File: src/rtl/alu16_pkg.sv
`default_nettype none
// ============================================================================
// Module      : alu16_pkg
// Description : Shared widths, opcode constants and sequencer FSM states for
//               the alu16 command sequencer slice.
// Revision    : 1.0 - initial release
// ============================================================================
package alu16_pkg;

  // Default datapath widths of the alu16 operand/opcode interface
  localparam int ALU_DW  = 16;
  localparam int ALU_RW  = 32;
  localparam int ALU_OPW = 6;
  localparam int ALU_FW  = 7;

  // Opcodes whose meaning matters to users of the sequencer. The sequencer
  // itself forwards every opcode uninterpreted.
  localparam logic [ALU_OPW-1:0] OP_ADD       = 6'd1;
  localparam logic [ALU_OPW-1:0] OP_SUB       = 6'd2;
  localparam logic [ALU_OPW-1:0] OP_COUNTER   = 6'd23;
  localparam logic [ALU_OPW-1:0] OP_CLR_CARRY = 6'd24;
  localparam logic [ALU_OPW-1:0] OP_PUSH      = 6'd29;
  localparam logic [ALU_OPW-1:0] OP_POP       = 6'd30;
  localparam logic [ALU_OPW-1:0] OP_CLR_STACK = 6'd33;

  // Sequencer FSM encoding
  typedef enum logic [1:0] {
    ST_IDLE   = 2'd0,
    ST_SETTLE = 2'd1,
    ST_HOLD   = 2'd2
  } seq_state_e;

endpackage
`default_nettype wire

File: src/rtl/alu16_cmd_sequencer_if.sv
`default_nettype none
// ============================================================================
// Module      : alu16_cmd_sequencer_if
// Description : Command, ALU-drive and result channels of the alu16 command
//               sequencer. master = sequencer side, slave = environment side
//               (command producer, alu16 datapath, result consumer).
// Revision    : 1.0 - initial release
// ============================================================================
interface alu16_cmd_sequencer_if
  import alu16_pkg::*;
#(
  parameter int DW  = ALU_DW,
  parameter int RW  = ALU_RW,
  parameter int OPW = ALU_OPW,
  parameter int FW  = ALU_FW
) ();

  // Command channel
  logic           cmd_valid;
  logic           cmd_ready;
  logic [OPW-1:0] cmd_op;
  logic [DW-1:0]  cmd_a;
  logic [DW-1:0]  cmd_b;

  // alu16 drive / sample
  logic [DW-1:0]  alu_a;
  logic [DW-1:0]  alu_b;
  logic [OPW-1:0] alu_op;
  logic           alu_enable;
  logic [RW-1:0]  alu_c;
  logic [FW-1:0]  alu_flags;

  // Result channel
  logic           res_valid;
  logic           res_ready;
  logic [RW-1:0]  res_data;
  logic [FW-1:0]  res_flags;
  logic [OPW-1:0] res_op;

  modport master (
    input  cmd_valid, cmd_op, cmd_a, cmd_b, alu_c, alu_flags, res_ready,
    output cmd_ready, alu_a, alu_b, alu_op, alu_enable,
           res_valid, res_data, res_flags, res_op
  );

  modport slave (
    output cmd_valid, cmd_op, cmd_a, cmd_b, alu_c, alu_flags, res_ready,
    input  cmd_ready, alu_a, alu_b, alu_op, alu_enable,
           res_valid, res_data, res_flags, res_op
  );

endinterface
`default_nettype wire

File: src/rtl/alu16_cmd_fifo.sv
`default_nettype none
// ============================================================================
// Module      : alu16_cmd_fifo
// Description : DEPTH x W command FIFO with registered count and a registered
//               write-ready that never depends on a same-cycle read.
// Revision    : 1.0 - initial release
// ============================================================================
module alu16_cmd_fifo #(
  parameter int DEPTH = 4,
  parameter int W     = 38
) (
  input  logic         clk,
  input  logic         rst,
  input  logic         wr_en_i,
  input  logic [W-1:0] wr_data_i,
  output logic         ready_o,
  input  logic         rd_en_i,
  output logic [W-1:0] rd_data_o,
  output logic         empty_o
);

  localparam int              AW     = $clog2(DEPTH);
  localparam logic [AW:0]     C_FULL = (AW+1)'(DEPTH);

  logic [W-1:0]  mem_q [DEPTH];
  logic [AW-1:0] wr_ptr_q;
  logic [AW-1:0] rd_ptr_q;
  logic [AW:0]   count_q;
  logic [AW:0]   count_d;
  logic          ready_q;
  logic          w_push;
  logic          w_pop;
  logic          w_full_d;

  // ready_q is low while full and for the reset cycle, so it gates the push
  assign w_push   = wr_en_i & ready_q;
  assign w_pop    = rd_en_i & (count_q != '0);
  assign w_full_d = (count_d == C_FULL);

  // Next occupancy; simultaneous push and pop leave it unchanged
  always_comb begin
    count_d = count_q;
    case ({w_push, w_pop})
      2'b10:   count_d = count_q + 1'b1;
      2'b01:   count_d = count_q - 1'b1;
      default: count_d = count_q;
    endcase
  end

  // Pointers, count and write-ready; pointers wrap naturally (DEPTH is 2^AW)
  always_ff @(posedge clk) begin
    if (rst) begin
      wr_ptr_q <= '0;
      rd_ptr_q <= '0;
      count_q  <= '0;
      ready_q  <= 1'b0;
    end else begin
      if (w_push) wr_ptr_q <= wr_ptr_q + 1'b1;
      if (w_pop)  rd_ptr_q <= rd_ptr_q + 1'b1;
      count_q <= count_d;
      ready_q <= ~w_full_d;
    end
  end

  // Storage array; contents are don't-care until written
  always_ff @(posedge clk) begin
    if (w_push) mem_q[wr_ptr_q] <= wr_data_i;
  end

  assign rd_data_o = mem_q[rd_ptr_q];
  assign ready_o   = ready_q;
  assign empty_o   = (count_q == '0);

endmodule
`default_nettype wire

File: src/rtl/alu16_cmd_sequencer.sv
`default_nettype none
// ============================================================================
// Module      : alu16_cmd_sequencer
// Description : Queues {op,a,b} commands, drives alu16 one command at a time
//               with a SETTLE-cycle enable pulse, captures c/flags on the last
//               settle cycle and returns results in order over valid/ready.
//               Optional ALU_SEQ_STATS_EN adds saturating stat_issued and
//               stat_stall counters.
// Revision    : 1.0 - initial release
// ============================================================================
module alu16_cmd_sequencer
  import alu16_pkg::*;
#(
  parameter int DEPTH  = 4,
  parameter int SETTLE = 1,
  parameter int DW     = ALU_DW,
  parameter int RW     = ALU_RW,
  parameter int OPW    = ALU_OPW,
  parameter int FW     = ALU_FW
) (
  input  logic                  clk,
  input  logic                  rst,
  alu16_cmd_sequencer_if.master bus
`ifdef ALU_SEQ_STATS_EN
  ,
  output logic [15:0]           stat_issued,
  output logic [15:0]           stat_stall
`endif
);

  localparam int            FIFO_W   = OPW + 2*DW;
  localparam int            CW       = $clog2(SETTLE + 1);
  localparam logic [CW-1:0] C_SETTLE = CW'(SETTLE);
  localparam logic [CW-1:0] C_LAST   = CW'(1);

  seq_state_e     state_q, state_d;
  logic [CW-1:0]  cnt_q, cnt_d;
  logic [DW-1:0]  alu_a_q, alu_a_d;
  logic [DW-1:0]  alu_b_q, alu_b_d;
  logic [OPW-1:0] alu_op_q, alu_op_d;
  logic           alu_en_q, alu_en_d;
  logic           res_valid_q, res_valid_d;
  logic [RW-1:0]  res_data_q, res_data_d;
  logic [FW-1:0]  res_flags_q, res_flags_d;
  logic [OPW-1:0] res_op_q, res_op_d;

  logic              w_fifo_pop;
  logic              w_fifo_empty;
  logic [FIFO_W-1:0] w_fifo_rd_data;

  alu16_cmd_fifo #(
    .DEPTH (DEPTH),
    .W     (FIFO_W)
  ) u_fifo (
    .clk       (clk),
    .rst       (rst),
    .wr_en_i   (bus.cmd_valid),
    .wr_data_i ({bus.cmd_op, bus.cmd_a, bus.cmd_b}),
    .ready_o   (bus.cmd_ready),
    .rd_en_i   (w_fifo_pop),
    .rd_data_o (w_fifo_rd_data),
    .empty_o   (w_fifo_empty)
  );

  // Next-state logic: issue from FIFO, count out the settle window, hold result
  always_comb begin
    state_d     = state_q;
    cnt_d       = cnt_q;
    alu_a_d     = alu_a_q;
    alu_b_d     = alu_b_q;
    alu_op_d    = alu_op_q;
    alu_en_d    = alu_en_q;
    res_valid_d = res_valid_q;
    res_data_d  = res_data_q;
    res_flags_d = res_flags_q;
    res_op_d    = res_op_q;
    w_fifo_pop  = 1'b0;
    case (state_q)
      ST_IDLE: begin
        if (!w_fifo_empty) begin
          w_fifo_pop                     = 1'b1;
          {alu_op_d, alu_a_d, alu_b_d}   = w_fifo_rd_data;
          alu_en_d                       = 1'b1;
          cnt_d                          = C_SETTLE;
          state_d                        = ST_SETTLE;
        end
      end
      ST_SETTLE: begin
        // c is only valid while enable is high, so capture on the last cycle
        if (cnt_q == C_LAST) begin
          res_data_d  = bus.alu_c;
          res_flags_d = bus.alu_flags;
          res_op_d    = alu_op_q;
          res_valid_d = 1'b1;
          alu_en_d    = 1'b0;
          cnt_d       = '0;
          state_d     = ST_HOLD;
        end else begin
          cnt_d = cnt_q - 1'b1;
        end
      end
      ST_HOLD: begin
        if (res_valid_q && bus.res_ready) begin
          res_valid_d = 1'b0;
          state_d     = ST_IDLE;
        end
      end
      default: begin
        state_d  = ST_IDLE;
        alu_en_d = 1'b0;
      end
    endcase
  end

  // State and output registers; reset drops any in-flight command
  always_ff @(posedge clk) begin
    if (rst) begin
      state_q     <= ST_IDLE;
      cnt_q       <= '0;
      alu_a_q     <= '0;
      alu_b_q     <= '0;
      alu_op_q    <= '0;
      alu_en_q    <= 1'b0;
      res_valid_q <= 1'b0;
      res_data_q  <= '0;
      res_flags_q <= '0;
      res_op_q    <= '0;
    end else begin
      state_q     <= state_d;
      cnt_q       <= cnt_d;
      alu_a_q     <= alu_a_d;
      alu_b_q     <= alu_b_d;
      alu_op_q    <= alu_op_d;
      alu_en_q    <= alu_en_d;
      res_valid_q <= res_valid_d;
      res_data_q  <= res_data_d;
      res_flags_q <= res_flags_d;
      res_op_q    <= res_op_d;
    end
  end

  assign bus.alu_a      = alu_a_q;
  assign bus.alu_b      = alu_b_q;
  assign bus.alu_op     = alu_op_q;
  assign bus.alu_enable = alu_en_q;
  assign bus.res_valid  = res_valid_q;
  assign bus.res_data   = res_data_q;
  assign bus.res_flags  = res_flags_q;
  assign bus.res_op     = res_op_q;

`ifdef ALU_SEQ_STATS_EN
  logic [15:0] stat_issued_q;
  logic [15:0] stat_stall_q;

  // Saturating issue and back-pressure counters
  always_ff @(posedge clk) begin
    if (rst) begin
      stat_issued_q <= '0;
      stat_stall_q  <= '0;
    end else begin
      if (state_q == ST_IDLE && state_d == ST_SETTLE && stat_issued_q != 16'hFFFF)
        stat_issued_q <= stat_issued_q + 16'd1;
      if (res_valid_q && !bus.res_ready && stat_stall_q != 16'hFFFF)
        stat_stall_q <= stat_stall_q + 16'd1;
    end
  end

  assign stat_issued = stat_issued_q;
  assign stat_stall  = stat_stall_q;
`endif

endmodule
`default_nettype wire
File: src/flat_wrapper.sv
// flat-port wrapper written by rule: the top's interface ports become plain ports
module alu16_cmd_sequencer_flat import alu16_pkg::*;
#(
  parameter int DEPTH  = 4,
  parameter int SETTLE = 1,
  parameter int DW     = ALU_DW,
  parameter int RW     = ALU_RW,
  parameter int OPW    = ALU_OPW,
  parameter int FW     = ALU_FW
)
  (clk, rst, bus_cmd_valid, bus_cmd_op, bus_cmd_a, bus_cmd_b, bus_alu_c, bus_alu_flags, bus_res_ready, bus_cmd_ready, bus_alu_a, bus_alu_b, bus_alu_op, bus_alu_enable, bus_res_valid, bus_res_data, bus_res_flags, bus_res_op);
  alu16_cmd_sequencer_if #(.DW(DW), .RW(RW), .OPW(OPW), .FW(FW)) bus_i ();
  input  logic clk;
  input  logic rst;
  input wire logic [$bits(bus_i.cmd_valid)-1:0] bus_cmd_valid;
  input wire logic [$bits(bus_i.cmd_op)-1:0] bus_cmd_op;
  input wire logic [$bits(bus_i.cmd_a)-1:0] bus_cmd_a;
  input wire logic [$bits(bus_i.cmd_b)-1:0] bus_cmd_b;
  input wire logic [$bits(bus_i.alu_c)-1:0] bus_alu_c;
  input wire logic [$bits(bus_i.alu_flags)-1:0] bus_alu_flags;
  input wire logic [$bits(bus_i.res_ready)-1:0] bus_res_ready;
  output wire logic [$bits(bus_i.cmd_ready)-1:0] bus_cmd_ready;
  output wire logic [$bits(bus_i.alu_a)-1:0] bus_alu_a;
  output wire logic [$bits(bus_i.alu_b)-1:0] bus_alu_b;
  output wire logic [$bits(bus_i.alu_op)-1:0] bus_alu_op;
  output wire logic [$bits(bus_i.alu_enable)-1:0] bus_alu_enable;
  output wire logic [$bits(bus_i.res_valid)-1:0] bus_res_valid;
  output wire logic [$bits(bus_i.res_data)-1:0] bus_res_data;
  output wire logic [$bits(bus_i.res_flags)-1:0] bus_res_flags;
  output wire logic [$bits(bus_i.res_op)-1:0] bus_res_op;
  assign bus_i.cmd_valid = bus_cmd_valid;
  assign bus_i.cmd_op = bus_cmd_op;
  assign bus_i.cmd_a = bus_cmd_a;
  assign bus_i.cmd_b = bus_cmd_b;
  assign bus_i.alu_c = bus_alu_c;
  assign bus_i.alu_flags = bus_alu_flags;
  assign bus_i.res_ready = bus_res_ready;
  assign bus_cmd_ready = bus_i.cmd_ready;
  assign bus_alu_a = bus_i.alu_a;
  assign bus_alu_b = bus_i.alu_b;
  assign bus_alu_op = bus_i.alu_op;
  assign bus_alu_enable = bus_i.alu_enable;
  assign bus_res_valid = bus_i.res_valid;
  assign bus_res_data = bus_i.res_data;
  assign bus_res_flags = bus_i.res_flags;
  assign bus_res_op = bus_i.res_op;
  alu16_cmd_sequencer #(.DEPTH(DEPTH), .SETTLE(SETTLE), .DW(DW), .RW(RW), .OPW(OPW), .FW(FW)) u_core (.clk(clk), .rst(rst), .bus(bus_i));
endmodule
File: config.mk
export PLATFORM = ihp-sg13g2
export DESIGN_NAME = alu16_cmd_sequencer_flat
export DESIGN_NICKNAME = d
export VERILOG_FILES = /design/src/rtl/alu16_pkg.sv /design/src/rtl/alu16_cmd_sequencer_if.sv /design/src/rtl/alu16_cmd_fifo.sv /design/src/rtl/alu16_cmd_sequencer.sv /design/src/flat_wrapper.sv
export SDC_FILE = /design/constraint.sdc
export NUM_CORES = 1
export LEC_CHECK = 0
export ABC_AREA = 1
export BUFFER_PORTS_ARGS = -buffer_cell sg13g2_buf_2
export CAP_MARGIN = 20
export CELL_PAD_IN_SITES_DETAIL_PLACEMENT = 1
export CELL_PAD_IN_SITES_GLOBAL_PLACEMENT = 1
export CORE_MARGIN = 24
export CORE_UTILIZATION = 49
export CTS_CLUSTER_SIZE = 8
export DETAILED_ROUTE_END_ITERATION = 8
export PLACE_DENSITY_LB_ADDON = 0.12
export SLEW_MARGIN = 30
export SYNTH_ARGS = -nofsm -noshare
export SYNTH_HDL_FRONTEND = slang
export SYNTH_SLANG_ARGS = --single-unit
File: constraint.sdc
create_clock -name clk -period 1.7 [get_ports clk]
set_input_delay 0.34 -clock clk [delete_from_list [all_inputs] [get_ports clk]]
set_output_delay 0.34 -clock clk [all_outputs]
set_load 0.01 [all_outputs]
==> results.yml, run 1 <==
clocking:
  cts_buffers: 40
  clockBufferDepth: 3
  clock-root-buffer: "buf_8"
  htreeDepth: 3
  cts_setup_buffers: 0
  clk_latency_ns: 0.29
  clk_pin_slew_ns: 0.02
  clock_sinks: 248
  postCtsResizedCells: 0
  cts_tree: "done"
  hold_buffers: 0
yosys:
  synth.avg_cell_area_um2: 17.4
  syn-instance-count: 1146
  syn-cell-area_um2: 19900
  yosys.area.top_type: "dfrbpq_1"
  synth_top_cell_area_share_pct: 61.0
  ys_seq_area_share_pct: 61.0
  synth_flop_cell: "dfrbpq_1"
  synth.most_common_cell: "dfrbpq_1"
  yosysWarningCount: 1
  synth_common_cells: "248 x dfrbpq_1, 202 x o21ai_1, 166 x a21oi_1, 133 x inv_1, 120 x nand2_1"
  synth.distinct_cells: 27
  synthTopCellsByArea: "dfrbpq_1 61%, o21ai_1 9.2%, a21oi_1 7.6%"
  ys_ff_latch: 248
timing:
  fanout_violations: 0
  clock-skew-final_ns: 0.00531
  max_freq_mhz: 764
  relSlewSlack_pct: 89.8
  setup_ws_ns: 0.391
  setup_viol: 0
  finalMaxSlewViolations: 0
  min_period_ns: 1.31
  rsz0062_at_grt: "false"
  worstMarginPinSlew_ns: 0.255
  fin_crit_sh_pct: 77.0
  hold_violations: 0
  tns_ns: 0
placed_design:
  hpwl_um: 32900
  pre_cts_slack_ns: 0.226
  gp_congestion: 0.596
  port-buffer-count: 166
critical_path:
  crit_top_cell: "buf_1"
  crit_slowest_cell: "dfrbpq_1"
  path_buf_inv: 3
  worstPathCellList: "buf_1 > buf_1 > buf_1 > nand2b_1 > a22oi_1 > a21oi_1"
  slowest_delay_ns: 0.24
  path_class: "reg2reg"
  required_ns: 1.86
  crit_path_start_kind: "register"
  cp_data_arrival_time_ns: 1.47
  cp-end-kind: "register"
  crit_fanout: 8
  startpoint: "u_core.u_fifo.rd_ptr_q[0]$_SDFFE_PP0P_"
  cpLargestDelayFamily: "buffers and inverters"
  r2r-start: "u_core.u_fifo.rd_ptr_q[0]$_SDFFE_PP0P_"
routing:
  drc: 0
  vias: 8777
  drt-total-wl_um: 42000
  routedWlPerCell_um: 25.4
  antenna_left: 0
  viasPerCell: 5.32
  drt_first_pass_iters: 4
  drt-initial-drc-count: 344
status:
  status: "finished, final reports clean"
finish:
  syn2layout_area_growth_pct: 26.9
  n_antenna_cell: 0
  drive_gt1_share_pct: 14.6
  nNetsFinal: 1733
global_routing:
  grt_pass1_wl_um: 65600
  grt_overflow: 0
  first_global_vias: 9513
  grt_max_degree: 9
  grt_use_total_pct: 8.87
  antenna_found_initial: 0
die:
  ios: 167
  die_w_um: 250
  core_um2: 39600
  die_area_um2: 62300
  die_height_um: 250
  start_util_pct: 50.3
  taps: 0
  num_rows: 52
pwr:
  power.total_w: 0.0199
  leakage_nw: 875
  p_per_area_nw_per_um2: 788
  ir_drop_mv: 11.2
hold_path:
  hold_path_class: "in2reg"
  hold_start: "rst"
run:
  max_cap_violations: 0
[final timing paths]
check / to / slack (ns) / depth (start not counted)
setup / recovery: u_core.bus.alu_a[3]$_SDFFE_PP0P_ / 0.39 / 6
hold / removal: u_core.state_q[1]$_SDFFE_PP0P_ / 0.19 / 2
setup reg to reg: u_core.bus.alu_a[3]$_SDFFE_PP0P_ / 0.39 / 6
hold reg to reg: u_core.bus.res_data[16]$_SDFFE_PP0P_ / 0.28 / 2
[area by class of cell]
class,count,area (µm²)
timing repair buffer,302,2630
multi-input combinational,676,6300
sequential,248,12100
fill,2606,14300
clock buffer,41,1660
inverter,136,746
tie,248,1800
[placed cells by master (no fill, tap or decap)]
cell and instances:
nand4_1 2, nor2_1 42, or2_1 1, dfrbpq_1 248, buf_1 116, xnor2_1 2, inv_2 3, nor3_2 1
nor2b_1 2, and2_1 1, nand3_1 6, a21oi_1 166, nand2_1 120, buf_8 15, nand2b_1 38, nor2_2 3
nor2b_2 1, buf_16 32, a22oi_1 38, nor3_1 6, o21ai_1 202, a21o_1 1, inv_1 133, buf_4 2
tiehi 248, buf_2 178, mux2_1 38, nand2_2 6
[state kept, by name (all words and copies together), names as in the netlist]
| register | count |
|---|---|
| u_core.bus.res_data | 32 |
| u_core.bus.res_op | 6 |
| u_core.bus.alu_b | 16 |
| u_core.cnt_q | 1 |
| u_core.bus.res_valid | 1 |
| u_core.bus.alu_enable | 1 |
| u_core.u_fifo.count_q | 3 |
| u_core.u_fifo.mem_q | 152 |
| u_core.u_fifo.ready_o | 1 |
| u_core.bus.res_flags | 7 |
| u_core.state_q | 2 |
| u_core.u_fifo.wr_ptr_q | 2 |
| u_core.bus.alu_a | 16 |
| u_core.bus.alu_op | 6 |
| u_core.u_fifo.rd_ptr_q | 2 |
[metal layers]
layer | GRT usage [%] | share of wire (%) | up-vias | routed length (µm)
Metal5 | 0 | 0 | - | 0
Metal3 | 14.2 | 44 | 65 | 18600
Metal2 | 22.1 | 55 | 3931 | 23000
Metal1 | - | - | 4781 | -
Metal4 | 0 | 0.99 | 0 | 415
[power by group]
group	total, W	switching [W]	internal, W
Sequential	0.0111	0.000579	0.0105
Combinational	0.00402	0.00230	0.00172
Clock	0.00479	0.00167	0.00312
[kinds of logic (layout without fill, tap and decap cells)]
family,count (synthesis),after routing,share of synthesized area (%)
AO/OA/AOI/OAI,407,407,18.9
flip-flops,248,248,61.0
AND/OR/NAND/NOR,229,229,9.11
buffers and inverters,221,479,7.39
multiplexers,38,38,3.46
XOR/XNOR,2,2,0.146
other,1,248,0.0364
[through the flow]
| stage | util, % | cells | area, µm² | hold WS, ns |
|---|---|---|---|---|
| 2_1_floorplan | - | 1393 | 21700 | 0.264 |
| 3_3_place_gp | 59.6 | 1610 | 23600 | 0.273 |
| 3_5_place_dp | 59.6 | 1610 | 23600 | 0.276 |
| 4_1_cts | 63.8 | 1651 | 25300 | 0.171 |
| 5_1_grt | 63.8 | 1651 | 25300 | 0.168 |
| 6_report | 63.8 | 1651 | 25300 | 0.192 |
Note: power is estimated with default switching activity, not from simulation.
==> run 2: changes to the inputs <==
CORE_UTILIZATION = 41   (was 49)
clock period = 1.1 ns   (was 1.7 ns; I/O delays follow)
==> run 2 against run 1 <==
Net effect: final cell count up 1.6%; design area up 3.2%; combinational power up 66%; first-iteration DRC count fell by 6.1%; critical endpoint is now u_core.u_fifo.ready_o$_SDFF_PP0_.
==> results.yml, run 2 (synthesis gave the netlist of run 1 again) <==
status:
  status: "finished, final reports clean"
critical_path:
  ff2ff_setup_slack_ns: 0.04
  path_class: "reg2reg"
  endpoint: "u_core.u_fifo.ready_o$_SDFF_PP0_"
  startpoint: "u_core.u_fifo.count_q[1]$_SDFF_PP0_"
  r2r-start: "u_core.u_fifo.count_q[1]$_SDFF_PP0_"
  crit_path_start_kind: "register"
  r2r-end: "u_core.u_fifo.ready_o$_SDFF_PP0_"
  reg2regPathDepth: 10
  crit_fanout: 5
  cp-end-kind: "register"
  cp_data_arrival_time_ns: 1.24
  required_ns: 1.29
die:
  die_height_um: 268
  num_rows: 57
  start_util_pct: 42.0
  die_area_um2: 72100
  ios: 167
  die_w_um: 268
  core_um2: 47500
  taps: 0
pwr:
  switching_share_pct: 22.6
  p_comb_share_pct: 21.3
  leakage_nw: 1350
  ir_drop_mv: 11.3
  power.total_w: 0.0313
  switching_power_w: 0.00708
  power_frac_seq_pct: 54.9
  p_clk_share_pct: 23.8
  p_int_w: 0.0242
  p_per_area_nw_per_um2: 1200
timing:
  fin_crit_sh_pct: 96.1
  clock-skew-final_ns: 0.00922
  rsz0062_at_grt: "true"
  fanout_violations: 0
  relSlewSlack_pct: 92.5
  setup_viol: 0
  finalHoldWorstSlack_ns: 0.0947
  hold_violations: 0
  max_freq_mhz: 946
  finalMaxSlewViolations: 0
  worstMarginPinSlew_ns: 0.189
  min_period_ns: 1.06
clocking:
  clockBufferDepth: 3
  htreeDepth: 3
  clock_sinks: 248
  clk_pin_slew_ns: 0.03
  cts_buffers: 40
  clk_latency_ns: 0.30
  clock-root-buffer: "buf_8"
  cts_tree: "done"
global_routing:
  grt_max_degree: 9
  antenna_found_initial: 0
  grt_overflow: 0
  grt_use_total_pct: 7.52
  grt_pass1_wl_um: 64400
  first_global_vias: 9556
placed_design:
  port-buffer-count: 166
  hpwl_um: 32700
  placedCellCount: 1629
  gp_congestion: 0.568
  placed_area_um2: 24300
run:
  max_cap_violations: 0
finish:
  seqCellArea_um2: 12200
  fin_util_pct: 55.0
  largest_reg_flops: 152
  nNetsFinal: 1760
  regMostFlops: "u_core.u_fifo.mem_q"
  multi_input_area_um2: 6310
  syn2layout_area_growth_pct: 31.0
  drive_gt1_share_pct: 19.4
  fill_cells: 3120
  n_antenna_cell: 0
  fin_area_um2: 26100
  layout_commonest_cell: "tiehi"
  final_cell_mix: "248 x tiehi, 244 x dfrbpq_1, 212 x buf_2"
  final_cells: 1678
routing:
  routedWlPerCell_um: 24.8
  vias: 8744
  drt_first_pass_iters: 6
  drt-initial-drc-count: 323
  antenna_left: 0
  drt-total-wl_um: 41700
  drc: 0
  viasPerCell: 5.21
hold_path:
  hold_path_class: "in2reg"
-- run 2: metal layers --
| metal | vias up | track usage, % | wire length (µm) |
|---|---|---|---|
| Metal1 | 4827 | - | - |
| Metal2 | 3873 | 17.7 | 21800 |
| Metal3 | 44 | 12.8 | 19600 |
| Metal4 | 0 | 0 | 234 |
| Metal5 | - | 0 | 0 |
-- run 2: worst min path at each step --
stage                     cells after the start                              startpoint                                      to  slack [ns]
after floorplan                               2  u_core.u_fifo.rd_ptr_q[1]$_SDFFE_PP0P_  u_core.u_fifo.rd_ptr_q[1]$_SDFFE_PP0P_        0.26
after detailed placement                      2    u_core.bus.res_data[14]$_SDFFE_PP0P_    u_core.bus.res_data[14]$_SDFFE_PP0P_        0.28
after global placement                        2    u_core.bus.res_flags[6]$_SDFFE_PP0P_    u_core.bus.res_flags[6]$_SDFFE_PP0P_        0.27
after global routing                          3                           bus_cmd_b[10]    u_core.u_fifo.mem_q[2][10]$_DFFE_PP_        0.06
after CTS                                     3                            bus_cmd_b[2]     u_core.u_fifo.mem_q[2][2]$_DFFE_PP_        0.07
final                                         3                            bus_cmd_b[2]     u_core.u_fifo.mem_q[2][2]$_DFFE_PP_        0.09
-- run 2: area by class of cell --
cell class / count / share of cell area [%]
tie cells: 248 / 6.90
inverters: 136 / 2.86
flip-flops and latches: 248 / 46.6
multi-input cells: 676 / 24.2
repair buffers: 329 / 13.1
clock buffers: 41 / 6.37
-- run 2: critical path: stages, from the launching register on --
cell and delay (ns):
dfrbpq_2 0.20, nor2_2 0.07, nand2_2 0.08, nand2_2 0.08, buf_2 0.09, nand2_2 0.05
nand2_2 0.04, xnor2_1 0.11, nand3_1 0.13, nor2b_2 0.06, nor2b_1 0.04
-- run 2: timing repair --
action                     in CTS  in global routing
resized for setup               3                 21
setup endpoints to repair      38                 94
setup buffers                   1                  7
hold buffers                    0                  0
pin swaps                       1                  9
-- run 2: per-stage QoR --
step                      worst slack [ns]  setup TNS (ns)
after floorplan                      0.115               0
after global placement             -0.0380          -0.234
after detailed placement            -0.116           -3.97
after CTS                           0.0201               0
after global routing               -0.0319         -0.0478
final                               0.0429               0
-- run 2: power groups by stage --
stage | Clock (W) | Combinational (W) | Sequential [W]
after floorplan | 0 | 0.00405 | 0.0171
after global placement | 0 | 0.00636 | 0.0172
after detailed placement | 0 | 0.00656 | 0.0173
after CTS | 0.00757 | 0.00664 | 0.0172
after global routing | 0.00791 | 0.00751 | 0.0174
final | 0.00744 | 0.00667 | 0.0172
==> run 3: changes to the inputs <==
CORE_UTILIZATION = 49   (was 41)
clock period = 1.4 ns   (was 1.1 ns; I/O delays follow)
==> run 3 against run 2 <==
Net effect: clock power decreased by 22%; die area decreased by 14%; final cell count decreased by 0.12%; combinational power decreased by 23%; clock-buffer cell count unchanged; core utilization increased by 9.8 points.
==> results.yml, run 3 (synthesis gave the netlist of run 1 again) <==
status:
  status: "finished, final reports clean"
pwr:
  ir_drop_mv: 18.0
  leakage_nw: 854
  p_per_area_nw_per_um2: 951
critical_path:
  crit_fanout: 8
  crit_path_start_kind: "register"
  cpLargestDelayFamily: "buffers and inverters"
  crit_slowest_cell: "dfrbpq_1"
  cp-end-kind: "register"
  slowest_delay_ns: 0.26
  cp_data_arrival_time_ns: 1.42
  crit_top_cell: "buf_2"
  required_ns: 1.57
  path_buf_inv: 4
  worstPathCellList: "buf_2 > buf_2 > buf_2 > buf_1 > nand2b_1 > a22oi_1 > a21oi_1"
  path_class: "reg2reg"
clocking:
  cts_buffers: 40
  cts_tree: "done"
  clk_pin_slew_ns: 0.03
  htreeDepth: 3
  clockBufferDepth: 3
  hold_buffers: 0
  clock_sinks: 248
  clock-root-buffer: "buf_8"
  clk_latency_ns: 0.29
die:
  die_w_um: 250
  taps: 0
  die_height_um: 250
  core_um2: 39600
  die_area_um2: 62300
  ios: 167
  num_rows: 52
  start_util_pct: 50.3
finish:
  fill_cells: 2588
  final_cell_mix: "248 x dfrbpq_1, 248 x tiehi, 202 x o21ai_1"
  drive_gt1_share_pct: 16.3
  fin_area_um2: 25700
  syn2layout_area_growth_pct: 28.9
  n_antenna_cell: 0
  final_cells: 1676
  largest_reg_flops: 152
  regMostFlops: "u_core.u_fifo.mem_q"
  nNetsFinal: 1758
routing:
  drt_first_pass_iters: 4
  viasPerCell: 5.32
  drc: 0
  drt-initial-drc-count: 419
  antenna_left: 0
  drt-total-wl_um: 42700
  routedWlPerCell_um: 25.5
  vias: 8922
placed_design:
  port-buffer-count: 166
  hpwl_um: 33400
  gp_congestion: 0.593
  placedCellCount: 1635
  pre_cts_slack_ns: -0.00689
  placed_area_um2: 24000
timing:
  rsz0062_at_grt: "false"
  setup_ws_ns: 0.146
  clock-skew-final_ns: 0.00932
  finalMaxSlewViolations: 0
  fin_crit_sh_pct: 89.6
  max_freq_mhz: 797
  hold_violations: 0
  fanout_violations: 0
  relSlewSlack_pct: 90.9
  worstMarginPinSlew_ns: 0.229
  min_period_ns: 1.25
  tns_ns: 0
  setup_viol: 0
global_routing:
  first_global_vias: 9589
  grt_use_total_pct: 8.98
  antenna_found_initial: 0
  grt_overflow: 0
  grt_max_degree: 9
  grt_pass1_wl_um: 65800
run:
  max_cap_violations: 0
hold_path:
  hold_path_class: "in2reg"
## run 3: layer usage
layer / wire (µm) / vias up / global-route usage (%)
Metal5: 0 / - / 0
Metal4: 391 / 0 / 0.0977
Metal3: 19100 / 82 / 14.5
Metal2: 23200 / 4016 / 22.1
Metal1: - / 4824 / -
## run 3: cell type report
class,instances,area (µm²),share of cell area [%]
tie cells,248,1800,7.01
clock buffers,41,1660,6.48
multi-input cells,676,6310,24.6
inverters,136,746,2.90
flip-flops and latches,248,12100,47.3
repair buffers,327,3020,11.7
## run 3: tightest hold or removal path, delay by kind of cell
family | cells | cell delay (ns)
buf+inv | 1 | 0.06
simple gates | 1 | 0.04
compound gates | 1 | 0.04
## run 3: path summary, 6_finish.rpt
kind	start	endpoint	slack [ns]	depth (start not counted)
max reg2reg	u_core.u_fifo.rd_ptr_q[0]$_SDFFE_PP0P_	u_core.bus.alu_b[3]$_SDFFE_PP0P_	0.15	7
min reg2reg	u_core.bus.res_op[2]$_SDFFE_PP0P_	u_core.bus.res_op[2]$_SDFFE_PP0P_	0.28	2
min	bus_cmd_a[2]	u_core.u_fifo.mem_q[2][18]$_DFFE_PP_	0.16	3
max	u_core.u_fifo.rd_ptr_q[0]$_SDFFE_PP0P_	u_core.bus.alu_b[3]$_SDFFE_PP0P_	0.15	7
## run 3: what timing repair did
| item | in CTS | in global routing |
|---|---|---|
| setup buffers | 0 | 0 |
| setup endpoints to repair | 0 | 12 |
| resized for setup | 0 | 3 |
## run 3: through the flow
step | utilization [%] | power, W | hold WS, ns
floorplan | - | 0.0166 | 0.264
detailed placement | 60.6 | 0.0187 | 0.277
CTS | 64.8 | 0.0246 | 0.135
finish | 64.8 | 0.0244 | 0.162
global placement | 60.5 | 0.0184 | 0.275
global route | 64.8 | 0.0256 | 0.139
## run 3: where the power goes
| part | switching [W] | internal, W | total [W] |
|---|---|---|---|
| Combinational | 0.00284 | 0.00228 | 0.00512 |
| Sequential | 0.000716 | 0.0128 | 0.0135 |
| Clock | 0.00202 | 0.00379 | 0.00581 |
| Total | 0.00558 | 0.0188 | 0.0244 |
